===== src/rtl/bk_adder_pipe_pkg.sv =====
// Shared constants and elaboration helpers for the pipelined Brent-Kung adder.
package bka_pkg;

    localparam int BKA_MIN_W = 4;
    localparam int BKA_MAX_W = 64;

    function automatic int bka_levels(input int w);
        return $clog2(w);
    endfunction

    function automatic bit is_pow2(input int w);
        return (w > 0) && ((w & (w - 1)) == 0);
    endfunction

endpackage


===== src/rtl/bk_adder_pipe_if.sv =====
// Operand/result handshake bundle for bk_adder_pipe; out_ovf exists only with BKA_OVF_EN.
interface bk_adder_pipe_if #(
    parameter int WIDTH = 8
);
    logic             in_valid;
    logic             in_ready;
    logic [WIDTH-1:0] in_a;
    logic [WIDTH-1:0] in_b;
    logic             in_cin;
    logic             in_sub;
    logic             out_valid;
    logic             out_ready;
    logic [WIDTH-1:0] out_sum;
    logic             out_cout;
`ifdef BKA_OVF_EN
    logic             out_ovf;

    modport master (
        output in_valid, in_a, in_b, in_cin, in_sub, out_ready,
        input  in_ready, out_valid, out_sum, out_cout, out_ovf
    );
    modport slave (
        input  in_valid, in_a, in_b, in_cin, in_sub, out_ready,
        output in_ready, out_valid, out_sum, out_cout, out_ovf
    );
`else
    modport master (
        output in_valid, in_a, in_b, in_cin, in_sub, out_ready,
        input  in_ready, out_valid, out_sum, out_cout
    );
    modport slave (
        input  in_valid, in_a, in_b, in_cin, in_sub, out_ready,
        output in_ready, out_valid, out_sum, out_cout
    );
`endif
endinterface


===== src/rtl/bk_adder_pipe_dot_cell.sv =====
// Prefix-tree dot operator: (g,p) = (g_hi | p_hi&g_lo, p_hi&p_lo).
module bka_dot_cell (
    input  logic g_hi,
    input  logic p_hi,
    input  logic g_lo,
    input  logic p_lo,
    output logic g,
    output logic p
);
    assign g = g_hi | (p_hi & g_lo);
    assign p = p_hi & p_lo;
endmodule


===== src/rtl/bk_adder_pipe.sv =====
// 3-stage Brent-Kung adder/subtractor with valid/ready flow control.
// Define BKA_OVF_EN to add the registered signed-overflow output out_ovf.
module bk_adder_pipe
    import bka_pkg::*;
#(
    parameter int WIDTH = 8
) (
    input  logic           clk,
    input  logic           rst_n,
    bk_adder_pipe_if.slave bus
);
    localparam int L = bka_levels(WIDTH);

    if (!is_pow2(WIDTH) || WIDTH < BKA_MIN_W || WIDTH > BKA_MAX_W) begin : g_width_chk
        $error("bk_adder_pipe: WIDTH must be a power of two in 4..64");
    end

    logic             w_adv1, w_adv2, w_adv3;
    logic             r_s1_v, r_s2_v, r_s3_v;
    logic [WIDTH-1:0] r_s1_g, r_s1_p;
    logic             r_s1_c0;
    logic [WIDTH-1:0] r_s2_g, r_s2_p, r_s2_p0;
    logic             r_s2_c0;
    logic [WIDTH-1:0] r_s3_sum;
    logic             r_s3_cout;
    logic [WIDTH-1:0] w_b, w_gup, w_pup, w_gpre, w_ppre;
    logic [WIDTH:0]   w_c;

    assign w_adv3       = !r_s3_v || bus.out_ready;
    assign w_adv2       = !r_s2_v || w_adv3;
    assign w_adv1       = !r_s1_v || w_adv2;
    assign bus.in_ready = w_adv1;

    assign w_b = bus.in_sub ? ~bus.in_b : bus.in_b;

    // Up-sweep: level l combines each node at 2^(l+1)-aligned boundaries with its left span.
    for (genvar l = 0; l < L; l++) begin : g_up
        logic [WIDTH-1:0] w_gi, w_pi, w_go, w_po;
        if (l == 0) begin : g_src
            assign w_gi = r_s1_g;
            assign w_pi = r_s1_p;
        end else begin : g_src
            assign w_gi = g_up[l-1].w_go;
            assign w_pi = g_up[l-1].w_po;
        end
        for (genvar i = 0; i < WIDTH; i++) begin : g_bit
            if (((i + 1) % (2 ** (l + 1))) == 0) begin : g_dot
                bka_dot_cell u_dot (
                    .g_hi(w_gi[i]), .p_hi(w_pi[i]),
                    .g_lo(w_gi[i - 2 ** l]), .p_lo(w_pi[i - 2 ** l]),
                    .g(w_go[i]), .p(w_po[i])
                );
            end else begin : g_pass
                assign w_go[i] = w_gi[i];
                assign w_po[i] = w_pi[i];
            end
        end
    end
    assign w_gup = g_up[L-1].w_go;
    assign w_pup = g_up[L-1].w_po;

    // Down-sweep fills the odd midpoints left unresolved by the up-sweep.
    for (genvar d = 0; d < L - 1; d++) begin : g_dn
        localparam int LV = L - 2 - d;
        logic [WIDTH-1:0] w_gi, w_pi, w_go, w_po;
        if (d == 0) begin : g_src
            assign w_gi = r_s2_g;
            assign w_pi = r_s2_p;
        end else begin : g_src
            assign w_gi = g_dn[d-1].w_go;
            assign w_pi = g_dn[d-1].w_po;
        end
        for (genvar i = 0; i < WIDTH; i++) begin : g_bit
            if ((((i + 1) % (2 ** (LV + 1))) == 2 ** LV) && (i >= 2 ** (LV + 1))) begin : g_dot
                bka_dot_cell u_dot (
                    .g_hi(w_gi[i]), .p_hi(w_pi[i]),
                    .g_lo(w_gi[i - 2 ** LV]), .p_lo(w_pi[i - 2 ** LV]),
                    .g(w_go[i]), .p(w_po[i])
                );
            end else begin : g_pass
                assign w_go[i] = w_gi[i];
                assign w_po[i] = w_pi[i];
            end
        end
    end
    assign w_gpre = g_dn[L-2].w_go;
    assign w_ppre = g_dn[L-2].w_po;

    // c0 enters as the carry into bit 0, so every prefix sees it through its group propagate.
    assign w_c = {w_gpre | (w_ppre & {WIDTH{r_s2_c0}}), r_s2_c0};

    always_ff @(posedge clk or negedge rst_n) begin
        if (!rst_n) begin
            r_s1_v    <= 1'b0;
            r_s1_g    <= '0;
            r_s1_p    <= '0;
            r_s1_c0   <= 1'b0;
            r_s2_v    <= 1'b0;
            r_s2_g    <= '0;
            r_s2_p    <= '0;
            r_s2_p0   <= '0;
            r_s2_c0   <= 1'b0;
            r_s3_v    <= 1'b0;
            r_s3_sum  <= '0;
            r_s3_cout <= 1'b0;
        end else begin
            if (w_adv1) begin
                r_s1_v <= bus.in_valid;
                if (bus.in_valid) begin
                    r_s1_g  <= bus.in_a & w_b;
                    r_s1_p  <= bus.in_a ^ w_b;
                    r_s1_c0 <= bus.in_sub | bus.in_cin;
                end
            end
            if (w_adv2) begin
                r_s2_v <= r_s1_v;
                if (r_s1_v) begin
                    r_s2_g  <= w_gup;
                    r_s2_p  <= w_pup;
                    r_s2_p0 <= r_s1_p;
                    r_s2_c0 <= r_s1_c0;
                end
            end
            if (w_adv3) begin
                r_s3_v <= r_s2_v;
                if (r_s2_v) begin
                    r_s3_sum  <= r_s2_p0 ^ w_c[WIDTH-1:0];
                    r_s3_cout <= w_c[WIDTH];
                end
            end
        end
    end

    assign bus.out_valid = r_s3_v;
    assign bus.out_sum   = r_s3_sum;
    assign bus.out_cout  = r_s3_cout;

`ifdef BKA_OVF_EN
    logic r_s3_ovf;

    always_ff @(posedge clk or negedge rst_n) begin
        if (!rst_n) begin
            r_s3_ovf <= 1'b0;
        end else if (w_adv3 && r_s2_v) begin
            r_s3_ovf <= w_c[WIDTH] ^ w_c[WIDTH-1];
        end
    end

    assign bus.out_ovf = r_s3_ovf;
`endif

endmodule


===== src/flat_wrapper.sv =====
// flat-port wrapper written by rule: the top's interface ports become plain ports
module bk_adder_pipe_flat import bka_pkg::*;
#(
    parameter int WIDTH = 8
)
  (clk, rst_n, bus_in_valid, bus_in_a, bus_in_b, bus_in_cin, bus_in_sub, bus_out_ready, bus_in_ready, bus_out_valid, bus_out_sum, bus_out_cout);
  bk_adder_pipe_if #(.WIDTH(WIDTH)) bus_i ();
  input  logic clk;
  input  logic rst_n;
  input wire logic [$bits(bus_i.in_valid)-1:0] bus_in_valid;
  input wire logic [$bits(bus_i.in_a)-1:0] bus_in_a;
  input wire logic [$bits(bus_i.in_b)-1:0] bus_in_b;
  input wire logic [$bits(bus_i.in_cin)-1:0] bus_in_cin;
  input wire logic [$bits(bus_i.in_sub)-1:0] bus_in_sub;
  input wire logic [$bits(bus_i.out_ready)-1:0] bus_out_ready;
  output wire logic [$bits(bus_i.in_ready)-1:0] bus_in_ready;
  output wire logic [$bits(bus_i.out_valid)-1:0] bus_out_valid;
  output wire logic [$bits(bus_i.out_sum)-1:0] bus_out_sum;
  output wire logic [$bits(bus_i.out_cout)-1:0] bus_out_cout;
  assign bus_i.in_valid = bus_in_valid;
  assign bus_i.in_a = bus_in_a;
  assign bus_i.in_b = bus_in_b;
  assign bus_i.in_cin = bus_in_cin;
  assign bus_i.in_sub = bus_in_sub;
  assign bus_i.out_ready = bus_out_ready;
  assign bus_in_ready = bus_i.in_ready;
  assign bus_out_valid = bus_i.out_valid;
  assign bus_out_sum = bus_i.out_sum;
  assign bus_out_cout = bus_i.out_cout;
  bk_adder_pipe #(.WIDTH(WIDTH)) u_core (.clk(clk), .rst_n(rst_n), .bus(bus_i));
endmodule

===== config.mk =====
export PLATFORM = ihp-sg13g2
export DESIGN_NAME = bk_adder_pipe_flat
export DESIGN_NICKNAME = d
export VERILOG_FILES = /design/src/rtl/bk_adder_pipe_pkg.sv /design/src/rtl/bk_adder_pipe_if.sv /design/src/rtl/bk_adder_pipe_dot_cell.sv /design/src/rtl/bk_adder_pipe.sv /design/src/flat_wrapper.sv
export SDC_FILE = /design/constraint.sdc
export NUM_CORES = 1
export LEC_CHECK = 0
export BUFFER_PORTS_ARGS = -buffer_cell sg13g2_buf_2
export CAP_MARGIN = 30
export CORE_ASPECT_RATIO = 1.4
export CORE_MARGIN = 18
export CORE_UTILIZATION = 46
export CTS_CLUSTER_DIAMETER = 40
export CTS_CLUSTER_SIZE = 7
export DETAILED_ROUTE_END_ITERATION = 8
export GPL_ROUTABILITY_DRIVEN = 0
export PLACE_DENSITY = 0.7
export SLEW_MARGIN = 20
export SYNTH_ARGS = -nofsm -noshare
export SYNTH_HDL_FRONTEND = slang
export SYNTH_SLANG_ARGS = --single-unit

===== constraint.sdc =====
create_clock -name clk -period 0.9 [get_ports clk]
set_input_delay 0.09 -clock clk [delete_from_list [all_inputs] [get_ports clk]]
set_output_delay 0.09 -clock clk [all_outputs]
set_load 0.005 [all_outputs]

Yosys cells after proc, flatten, opt, wreduce, memory -nomap -nowiden
Index checks and enable logic that the tools add are counted.

operators by class
  bitwise gates (word level) = 40
  reductions and logical operators = 9
  mux-type cells = 1

operators with widths
  cell                 number
  bitwise AND 1 bit    22
  bitwise AND 8 bit    2
  bitwise XOR 8 bit    2
  OR 1 bit             12
  2-to-1 mux 8 bit     1
  inverter 8 bit       1
  OR 8 bit             1
  AND reduction 2 bit  3
  zero test 1 bit      3
  logical OR 1 bit     3

storage, ports and cells
  register bits after elaboration = 54
  word-level logic and storage cells = 62
  input bits = 22
  output and inout bits = 11

Depth between registers and ports, before layout
Gate-level depths: netlist of the first run.

  depth after elaboration = 6
  depth in mapped cells = 6
  gate-level depth less buffers = 4

Hierarchy
Synthesis of the first run repeated with hierarchy kept, for this count alone.

unflattened totals
  cells, all modules = 177
  area, all modules = 4,258.4 sq um

modules (own cells, without submodules)
  module         cells each  seq. area each (sq um)  area each (sq um)  instances
  bk_adder_pipe  155         2,449.4                 4,018.9            1
  bka_dot_cell   2           0.0                     21.8               11

Worst setup path after synthesis of the first run
No wires, ideal clock.

  path type = reg2reg
  start = register u_core.r_s3_v, in the netlist u_core.bus.out_valid
  end = register u_core.r_s1_p[1], in the netlist u_core.g_up[0].w_pi[1]
  library setup time = 127 ps
  data required time = 773 ps
  buffers on the path = 2
  clock period less this slack = 868 ps
  arrival = 742 ps
  slack = 32 ps
  cell stages (with the launch flop) = 7
  cell sequence = dfrbpq_1 -> nand3b_1 -> o21ai_1 -> buf_8 -> buf_16 -> nand2_2 -> o21ai_1

between the ends
  cells in the longest elaborated chain, start to end = 5

ends and longest elaborated chain
  item                           RTL line              source
  from (decl)                    bk_adder_pipe.sv:19   logic r_s1_v, r_s2_v, r_s3_v;
  from (signal assigned)         bk_adder_pipe.sv:125  r_s3_v <= r_s2_v;
  zero test 1 bit                bk_adder_pipe.sv:29   assign w_adv3 = !r_s3_v || bus.out_ready;
  logical OR 1 bit               bk_adder_pipe.sv:29
  logical OR 1 bit               bk_adder_pipe.sv:30   assign w_adv2 = !r_s2_v || w_adv3;
  logical OR 1 bit               bk_adder_pipe.sv:31   assign w_adv1 = !r_s1_v || w_adv2;
  AND reduction 2 bit (no line)  --
  to (signal assigned)           bk_adder_pipe.sv:111  r_s1_p <= bus.in_a ^ w_b;
  to (decl)                      bk_adder_pipe.sv:20   logic [WIDTH-1:0] r_s1_g, r_s1_p;

Every way passes these cells.
A chain may end at the register's enable or synchronous reset.

Worst setup path after layout of the first run
  start = register u_core.r_s2_v
  end = output bus_in_ready

between the ends
  cells in the longest elaborated chain, start to end = 3

ends and longest elaborated chain
  item                    RTL line              source
  from (decl)             bk_adder_pipe.sv:19
  from (signal assigned)  bk_adder_pipe.sv:116  r_s2_v <= r_s1_v;
  zero test 1 bit         bk_adder_pipe.sv:30
  logical OR 1 bit        bk_adder_pipe.sv:30
  logical OR 1 bit        bk_adder_pipe.sv:31
  to (decl)               flat_wrapper.sv:16    output wire logic [$bits(bus_i.in_ready)-1:0] bus_in_ready;

Every way passes these cells.

==> metrics.csv, run 1 <==
metric,value,unit
clk_latency,0.22,ns
synth_cells,208,
status,"complete, but fails checks",
total_power,5.78,mW
setup_repair_after_global_routing_missed_its_margin,yes,
rows,29,
number_of_vias_per_cell_after_detailed_routing,5.26,
drv_fanout,0,
die_area,17500,um2
timing.critical_path.arrival,0.86,ns
yosys.cell_types.count,23,
die_h,149,um
grtUsageTotal,0.0474,
io_buffers,32,
drt_drc_violations_left,0,
finalMaxSlewViolations,0,
grt_overflow_total,0,
layout-drive-gt1-share,0.301,
startpoint_type_of_the_worst_setup_path,flop,
dpl.cell_count,263,
crit-reg2reg-launch,u_core.r_s2_v$_DFFE_PN0P_,
cts.hold.buffers_added,0,
finish.utilization,0.573,
cts_inserted_buffers,9,
regArea,2450,um2
finalClockSkew,0.00496,ns
via_count_of_the_first_global_routing_pass,1573,
final.min_clock_period,0.951,ns
clkSinkCount,50,
critical_path_class,reg2out,
clock_tree_from_tritoncts,done,
ys_seq_area_frac,0.579,
syn_area,4230,um2
drv.max_cap_violation_count,0,
post-route-period-util,1.06,
num-nets-final,300,
h-tree-depth,3,
rr_worst_depth,6,
reg2reg_slack,-0.05,ns
power.ir.vdd_worst,0.00965,V
instances_no_fill,282,
worst_hold_slack,0.0424,ns
number_of_inserted_diodes,0,
power_density,1140,nW/um2
timing.critical_path.fanout_max,3,
tightest_slew,0.205,ns
grt_max_degree,9,
start_util,0.479,
tap_cells,0,
finalWorstSetupSlack,-0.0512,ns
synth_top_area_frac,0.579,
antenna_found_initial,0,
ys_top_cells_by_area,"dfrbpq_1 (58%), o21ai_1 (7.5%), nand2_1 (5.7%), mux2_1 (5.6%), xnor2_1 (4.1%)",
synth-seq-cells,50,
final_common_cell,dfrbpq_1,
final_cell_mix,"dfrbpq_1 (50), buf_2 (36), o21ai_1 (35)",
dr_total_vias,1483,
static-leakage-power,271,nW
worst_setup_path_startpoint,u_core.r_s2_v$_DFFE_PN0P_,
dp_hpwl,4.41,mm
chipWidth,117,um
cts.reportedPaths.clkPinSlew,0.04,ns
multi_input_gate_area,1580,um2
timing.critical_path.to,bus_in_ready,
min-delay-path-class,in2reg,
ff_to_ff_end,u_core.g_up[0].w_pi[2]$_DFFE_PN0P_,
worstSetupEndpointType,output pin,
failing_checks,setup timing,
worstPathRequired,0.81,ns
ctsRootBufferMaster,buf_4,
syn_avg_cell_area,20.3,um2
routed_wl,5.51,mm
setup_violation_total_in_the_final_timing_report,27,
grt_first_pass_wirelength,9.05,mm
wl_per_cell,19.6,um
drt_pass1_iterations,4,
synth.largest_area_cell,dfrbpq_1,
nFillCells,469,
cts_buffer_depth,2,
tns,-0.679,ns
maxSlewHeadroom,0.918,
synth-warning-count,1,
ioPinCount,33,
floorplan.core_area,8840,um2
postRouteAntennaNets,0,
max_freq,1050,MHz
synthesis.nets,230,
hold_violations,0,
drt-initial-drc-count,59,
area_growth_syn_to_layout,19.8,%
worst max-delay path, stage by stage, from the launching register on:
cell and delay [ns]:
dfrbpq_1 0.19, nand3b_1 0.14, buf_1 0.10, or2_2 0.13, buf_2 0.08
layout make-up:
| class | instances | area share |
|---|---|---|
| Timing Repair Buffer | 68 | 0.167 |
| Sequential cell | 50 | 0.483 |
| Clock buffer | 9 | 0.0258 |
| Inverter | 5 | 0.00537 |
| Multi-Input combinational cell | 144 | 0.312 |
| Clock inverter | 6 | 0.00644 |
cells by family after synthesis:
| group | count (synthesis) | share of synthesized area |
|---|---|---|
| and+or+nand+nor | 58 | 0.117 |
| buffers and inverters | 14 | 0.0579 |
| DFF | 50 | 0.579 |
| AOI/OAI and AO/OA | 49 | 0.108 |
| xor gates and xnor gates | 24 | 0.0823 |
| muxes | 13 | 0.0557 |
per-layer routing:
layer,global-route usage,vias up,routed length [um]
Metal5,0,-,0
Metal2,0.127,595,3240
Metal4,0,0,41
Metal3,0.0709,5,2230
Metal1,-,883,-
per-stage QoR:
stage               area [um2]  worst slack [ns]
floorplan                 4230            0.0315
global placement          4680           -0.0220
detailed placement        4680           -0.0192
CTS                       4880           -0.0623
global route              5070            -0.136
finish                    5070           -0.0512
what timing repair did:
item                                    in CTS  in global routing
pin swaps                                    2                  6
endpoints found under the setup margin      21                 48
cloned                                       0                  0
setup buffers                                2                  3
gates resized for setup                      3                 23
flip-flops by register name (all words and copies together) (netlist names):
register              flops
u_core.bus.out_sum        8
u_core.g_dn.w_gi          8
u_core.g_up.w_gi          8
u_core.g_up.w_pi          8
u_core.r_s2_p0            8
u_core.g_dn.w_pi          4
u_core.bus.out_cout       1
u_core.bus.out_valid      1
u_core.r_s1_c0            1
u_core.r_s1_v             1
u_core.r_s2_c0            1
u_core.r_s2_v             1
power by group:
part           switching [mW]  total [mW]  internal [mW]
Sequential              0.218        3.92           3.70
Combinational           0.432        1.03          0.601
Clock                   0.445       0.834          0.388
how the worst min path moves through the flow:
stage / start / end / slack [ns] / cells after the start
after CTS: bus_in_valid / u_core.r_s1_v$_DFFE_PN0P_ / 0.03 / 2
final: bus_in_valid / u_core.r_s1_v$_DFFE_PN0P_ / 0.04 / 2
after global routing: bus_in_valid / u_core.r_s1_v$_DFFE_PN0P_ / 0.01 / 2
after floorplan: rst_n / u_core.bus.out_cout$_DFFE_PN0P_ / 0.19 / 0
after detailed placement: bus_in_valid / u_core.r_s1_v$_DFFE_PN0P_ / 0.26 / 2
after global placement: bus_in_valid / u_core.r_s1_v$_DFFE_PN0P_ / 0.27 / 2
cell usage after synthesis:
master,count
buf_4,1
buf_2,2
nor3_1,2
xnor2_1,12
nand2_2,13
or2_2,1
buf_16,2
inv_1,5
a21o_1,2
o21ai_1,35
nand2_1,33
or2_1,2
mux2_1,13
nand2b_1,4
a22oi_1,1
and2_1,1
dfrbpq_1,50
a21oi_1,10
nor2_1,1
xor2_1,12
buf_8,4
nand3b_1,1
a221oi_1,1
Power figures use the tool's default switching activity.
==> run 2, diff against run 1 <==
--- a/config.mk
+++ b/config.mk
@@ -15,6 +15,7 @@
 export DETAILED_ROUTE_END_ITERATION = 8
 export GPL_ROUTABILITY_DRIVEN = 0
 export PLACE_DENSITY = 0.7
+export SKIP_CTS_REPAIR_TIMING = 1
 export SLEW_MARGIN = 20
 export SYNTH_ARGS = -nofsm -noshare
 export SYNTH_HDL_FRONTEND = slang
==> run 2 against run 1 <==
- the flow still finishes with violations (setup timing)
- cell area fell by 1.1%
- sequential cell count is the same
- sequential share of layout area is 0.56 points higher
- clock power about the same
- non-clock buffer count shrank 2
- combinational power about the same
- global-route usage about the same
- register-to-register slack barely moved
- critical endpoint unchanged
==> metrics.csv, run 2 (synthesis results as in run 1) <==
metric,value,unit
startpoint_type_of_the_worst_setup_path,flop,
failing_checks,setup timing,
status,"complete, but fails checks",
clock_tree_from_tritoncts,done,
area_growth_syn_to_layout,18.4,%
worst_path_dominant_cell_family,simple AND/OR/NAND/NOR gates,
dp_hpwl,4.41,mm
drt_pass1_iterations,4,
ioPinCount,33,
drv_fanout,0,
slowest_delay,0.19,ns
h-tree-depth,3,
nFillCells,466,
ctsRootBufferMaster,buf_4,
die_area,17500,um2
tightest_slew,0.205,ns
tap_cells,0,
drt_drc_violations_left,0,
power.ir.vdd_worst,0.00952,V
grtUsageTotal,0.0469,
tns,-0.650,ns
finalMaxSlewViolations,0,
setup_violation_total_in_the_final_timing_report,24,
finish.utilization,0.567,
final_cell_area,5010,um2
cts_buffer_depth,2,
post-place-ws,-0.0192,ns
die_h,149,um
maxSlewHeadroom,0.918,
clk_latency,0.22,ns
number_of_vias_per_cell_after_detailed_routing,5.24,
chipWidth,117,um
io_buffers,32,
dr_total_vias,1466,
wl_per_cell,19.4,um
antenna_found_initial,0,
via_count_of_the_first_global_routing_pass,1562,
final.min_clock_period,0.948,ns
grt_overflow_total,0,
power_density,1150,nW/um2
min-delay-path-class,in2reg,
timing.critical_path.fanout_max,3,
hold_violations,0,
static-leakage-power,276,nW
worstSetupEndpointType,output pin,
finalWorstSetupSlack,-0.0476,ns
grt_max_degree,9,
worstPathRequired,0.81,ns
postRouteAntennaNets,0,
cp_cell_instances,"nand3b_1, buf_1, or2_2, buf_2",
setup_repair_after_global_routing_missed_its_margin,yes,
path_buf_inv,2,
clkSinkCount,50,
max_freq,1060,MHz
start_util,0.479,
drv.max_cap_violation_count,0,
placedInstanceArea,4680,um2
critical_path_class,reg2out,
post-route-period-util,1.05,
number_of_inserted_diodes,0,
cts_inserted_buffers,9,
cts.reportedPaths.clkPinSlew,0.04,ns
finalClockSkew,0.00456,ns
rows,29,
routed_wl,5.43,mm
grt_first_pass_wirelength,8.94,mm
timing.critical_path.slowest_stage_cell,dfrbpq_1,
worst_hold_slack,0.0426,ns
final_common_cell,dfrbpq_1,
drt-initial-drc-count,58,
floorplan.core_area,8840,um2
num-nets-final,298,
timing.critical_path.arrival,0.86,ns
layout-drive-gt1-share,0.289,
final_cell_mix,"dfrbpq_1 (50), o21ai_1 (35), buf_2 (35)",
## run 2: cell count changes in the layout (fill, tap and decap cells not counted)
cell / change
buf_2: -1
buf_1: -2
nand2_2: -4
buf_8: +3
buf_16: -2
nand2_1: +4
## run 2: layout make-up
class | instances | area (um2) | share of cell area
Clock inverter | 6 | 32.7 | 0.00652
Inverter | 5 | 27.2 | 0.00543
Sequential cell | 50 | 2450 | 0.489
Multi-Input combinational cell | 144 | 1570 | 0.313
Clock buffer | 9 | 131 | 0.0261
Timing Repair Buffer | 66 | 804 | 0.160
## run 2: power breakdown
group / switching, mW / internal (mW) / total [mW]
combinational: 0.426 / 0.588 / 1.01
sequential: 0.215 / 3.70 / 3.91
clock: 0.448 / 0.388 / 0.836
## run 2: final timing paths
kind / end / depth (start not counted) / slack (ns) / startpoint
worst max-delay path: bus_in_ready / 4 / -0.05 / u_core.bus.out_valid$_DFFE_PN0P_
worst min-delay path: u_core.r_s1_v$_DFFE_PN0P_ / 2 / 0.04 / bus_in_valid
worst max register to register: u_core.g_up[0].w_pi[7]$_DFFE_PN0P_ / 6 / -0.05 / u_core.bus.out_valid$_DFFE_PN0P_
worst min register to register: u_core.bus.out_sum[6]$_DFFE_PN0P_ / 2 / 0.28 / u_core.bus.out_sum[6]$_DFFE_PN0P_
max in group asynchronous: u_core.bus.out_sum[6]$_DFFE_PN0P_ / 3 / 0.51 / rst_n
min in group asynchronous: u_core.r_s2_c0$_DFFE_PN0P_ / 1 / 0.10 / rst_n
## run 2: layer usage
layer   global-route usage  vias to the layer above  routed length [um]
Metal2               0.125                      585                3180
Metal4                   0                        0                  41
Metal1                   -                      876                   -
Metal5                   0                        -                   0
Metal3              0.0703                        5                2200
## run 2: metrics by stage
step           power (mW)  std cells
5_1_grt              6.06        280
6_report             5.76        280
4_1_cts              5.74        278
3_3_place_gp         4.88        263
3_5_place_dp         4.91        263
2_1_floorplan        4.54        208
==> run 3, diff against run 2 <==
--- a/config.mk
+++ b/config.mk
@@ -15,6 +15,7 @@
 export DETAILED_ROUTE_END_ITERATION = 8
 export GPL_ROUTABILITY_DRIVEN = 0
 export PLACE_DENSITY = 0.7
+export SETUP_SLACK_MARGIN = 0.02
 export SKIP_CTS_REPAIR_TIMING = 1
 export SLEW_MARGIN = 20
 export SYNTH_ARGS = -nofsm -noshare
==> run 3 against run 2 <==
- the run still ends with setup timing unresolved
- clock skew about the same
- count of clock-buffer cells in the layout stayed put
- combinational power about the same
- sequential cell count stayed put
- critical endpoint unchanged
- hold slack about the same
- setup slack improved by 0.0016 ns
- register-to-register slack about the same
- utilization increased by 0.37 points
- die area is the same
- global-route usage unchanged
- power up 0.37%
- via count is 0.34% higher
==> metrics.csv, run 3 (synthesis results as in run 1) <==
metric,value,unit
failing_checks,setup timing,
post-route-period-util,1.05,
dpl.cell_count,263,
reg2reg_slack,-0.05,ns
worstPathRequired,0.81,ns
static-leakage-power,274,nW
die_h,149,um
antenna_found_initial,0,
number_of_vias_per_cell_after_detailed_routing,5.18,
drt_drc_violations_left,0,
crit-reg2reg-launch,u_core.bus.out_valid$_DFFE_PN0P_,
ff_to_ff_end,u_core.g_up[0].w_pi[7]$_DFFE_PN0P_,
start_util,0.479,
number_of_inserted_diodes,0,
io_buffers,32,
drt_pass1_iterations,4,
finalMaxSlewViolations,0,
power_density,1150,nW/um2
grtUsageTotal,0.0469,
num-nets-final,302,
routed_wl,5.46,mm
grt.metal3_usage,0.0703,
dp_hpwl,4.41,mm
finalClockSkew,0.00479,ns
h-tree-depth,3,
grt_first_pass_wirelength,8.94,mm
rows,29,
finalWorstSetupSlack,-0.0460,ns
clkSinkCount,50,
cts_buffer_depth,2,
dr_total_vias,1471,
setup_repair_after_global_routing_missed_its_margin,yes,
min-delay-path-class,in2reg,
worstSetupEndpointType,output pin,
ctsRootBufferMaster,buf_4,
wl_per_cell,19.2,um
chipWidth,117,um
instances_no_fill,284,
drv_fanout,0,
clock_tree_from_tritoncts,done,
total_power,5.78,mW
post-place-ws,-0.0192,ns
min_delay_startpoint,bus_in_valid,
postRouteAntennaNets,0,
tns,-0.602,ns
status,"complete, but fails checks",
final_cell_mix,"dfrbpq_1 (49), o21ai_1 (35), buf_2 (34)",
rr_worst_depth,6,
grt_max_degree,9,
drv.max_cap_violation_count,0,
grt_busiest_layer,Metal2,
drt-initial-drc-count,54,
min_path_cells,2,
nFillCells,463,
tightest_slew,0.205,ns
setup_violation_total_in_the_final_timing_report,23,
hold_end,u_core.r_s1_v$_DFFE_PN0P_,
gr-usage-metal2,0.125,
die_area,17500,um2
clk_latency,0.22,ns
hold_violations,0,
via_count_of_the_first_global_routing_pass,1562,
final.min_clock_period,0.946,ns
critical_path_class,reg2out,
metal4_usage,0,
regArea,2450,um2
final_common_cell,dfrbpq_1,
power.ir.vdd_worst,0.00952,V
startpoint_type_of_the_worst_setup_path,flop,
timing.critical_path.fanout_max,3,
cts_inserted_buffers,9,
finish.utilization,0.570,
maxSlewHeadroom,0.918,
grt_overflow_total,0,
max_freq,1060,MHz
area_growth_syn_to_layout,19.2,%
floorplan.core_area,8840,um2
cts.reportedPaths.clkPinSlew,0.04,ns
ioPinCount,33,
timing.critical_path.arrival,0.86,ns
multi_input_gate_area,1570,um2
tap_cells,0,
layout-drive-gt1-share,0.289,
[run 3: critical path: stages (launching register included)]
cell	delay, ns
dfrbpq_1	0.19
nand3b_1	0.13
buf_1	0.10
or2_2	0.13
buf_2	0.08
[run 3: worst max-delay path by stage]
| stage | start | endpoint |
|---|---|---|
| 2_1_floorplan | u_core.bus.out_valid$_DFFE_PN0P_ | u_core.g_up[0].w_pi[1]$_DFFE_PN0P_ |
| 3_3_place_gp | bus_out_ready | u_core.r_s1_c0$_DFFE_PN0P_ |
| 3_5_place_dp | u_core.r_s2_v$_DFFE_PN0P_ | u_core.g_up[0].w_pi[2]$_DFFE_PN0P_ |
| 4_1_cts | u_core.r_s2_v$_DFFE_PN0P_ | bus_in_ready |
| 5_1_grt | u_core.bus.out_valid$_DFFE_PN0P_ | u_core.g_up[0].w_gi[0]$_DFFE_PN0P_ |
| 6_report | u_core.bus.out_valid$_DFFE_PN0P_ | bus_in_ready |
[run 3: per-stage QoR]
step                instance area (um2)  hold slack [ns]
detailed placement                 4680            0.259
global placement                   4680            0.269
global route                       5040           0.0148
finish                             5040           0.0431
CTS                                4840           0.0331
floorplan                          4230            0.187
[run 3: area by class of cell]
type,instances,area share
clock buffers,9,0.0259
clock inverters,6,0.00648
inverters,5,0.00540
multi-input cells,144,0.311
flip-flops and latches,50,0.486
repair buffers,70,0.165
[run 3: power by group]
part	internal, mW	total, mW	switching, mW
combinational	0.600	1.03	0.433
clock	0.388	0.836	0.448
sequential	3.70	3.92	0.215
total	4.69	5.78	1.10
[run 3: per-layer routing]
metal / routed length [um] / vias to the layer above
Metal3: 2200 / 4
Metal4: 38 / 0
Metal5: 0 / -
Metal2: 3220 / 581
Metal1: - / 886
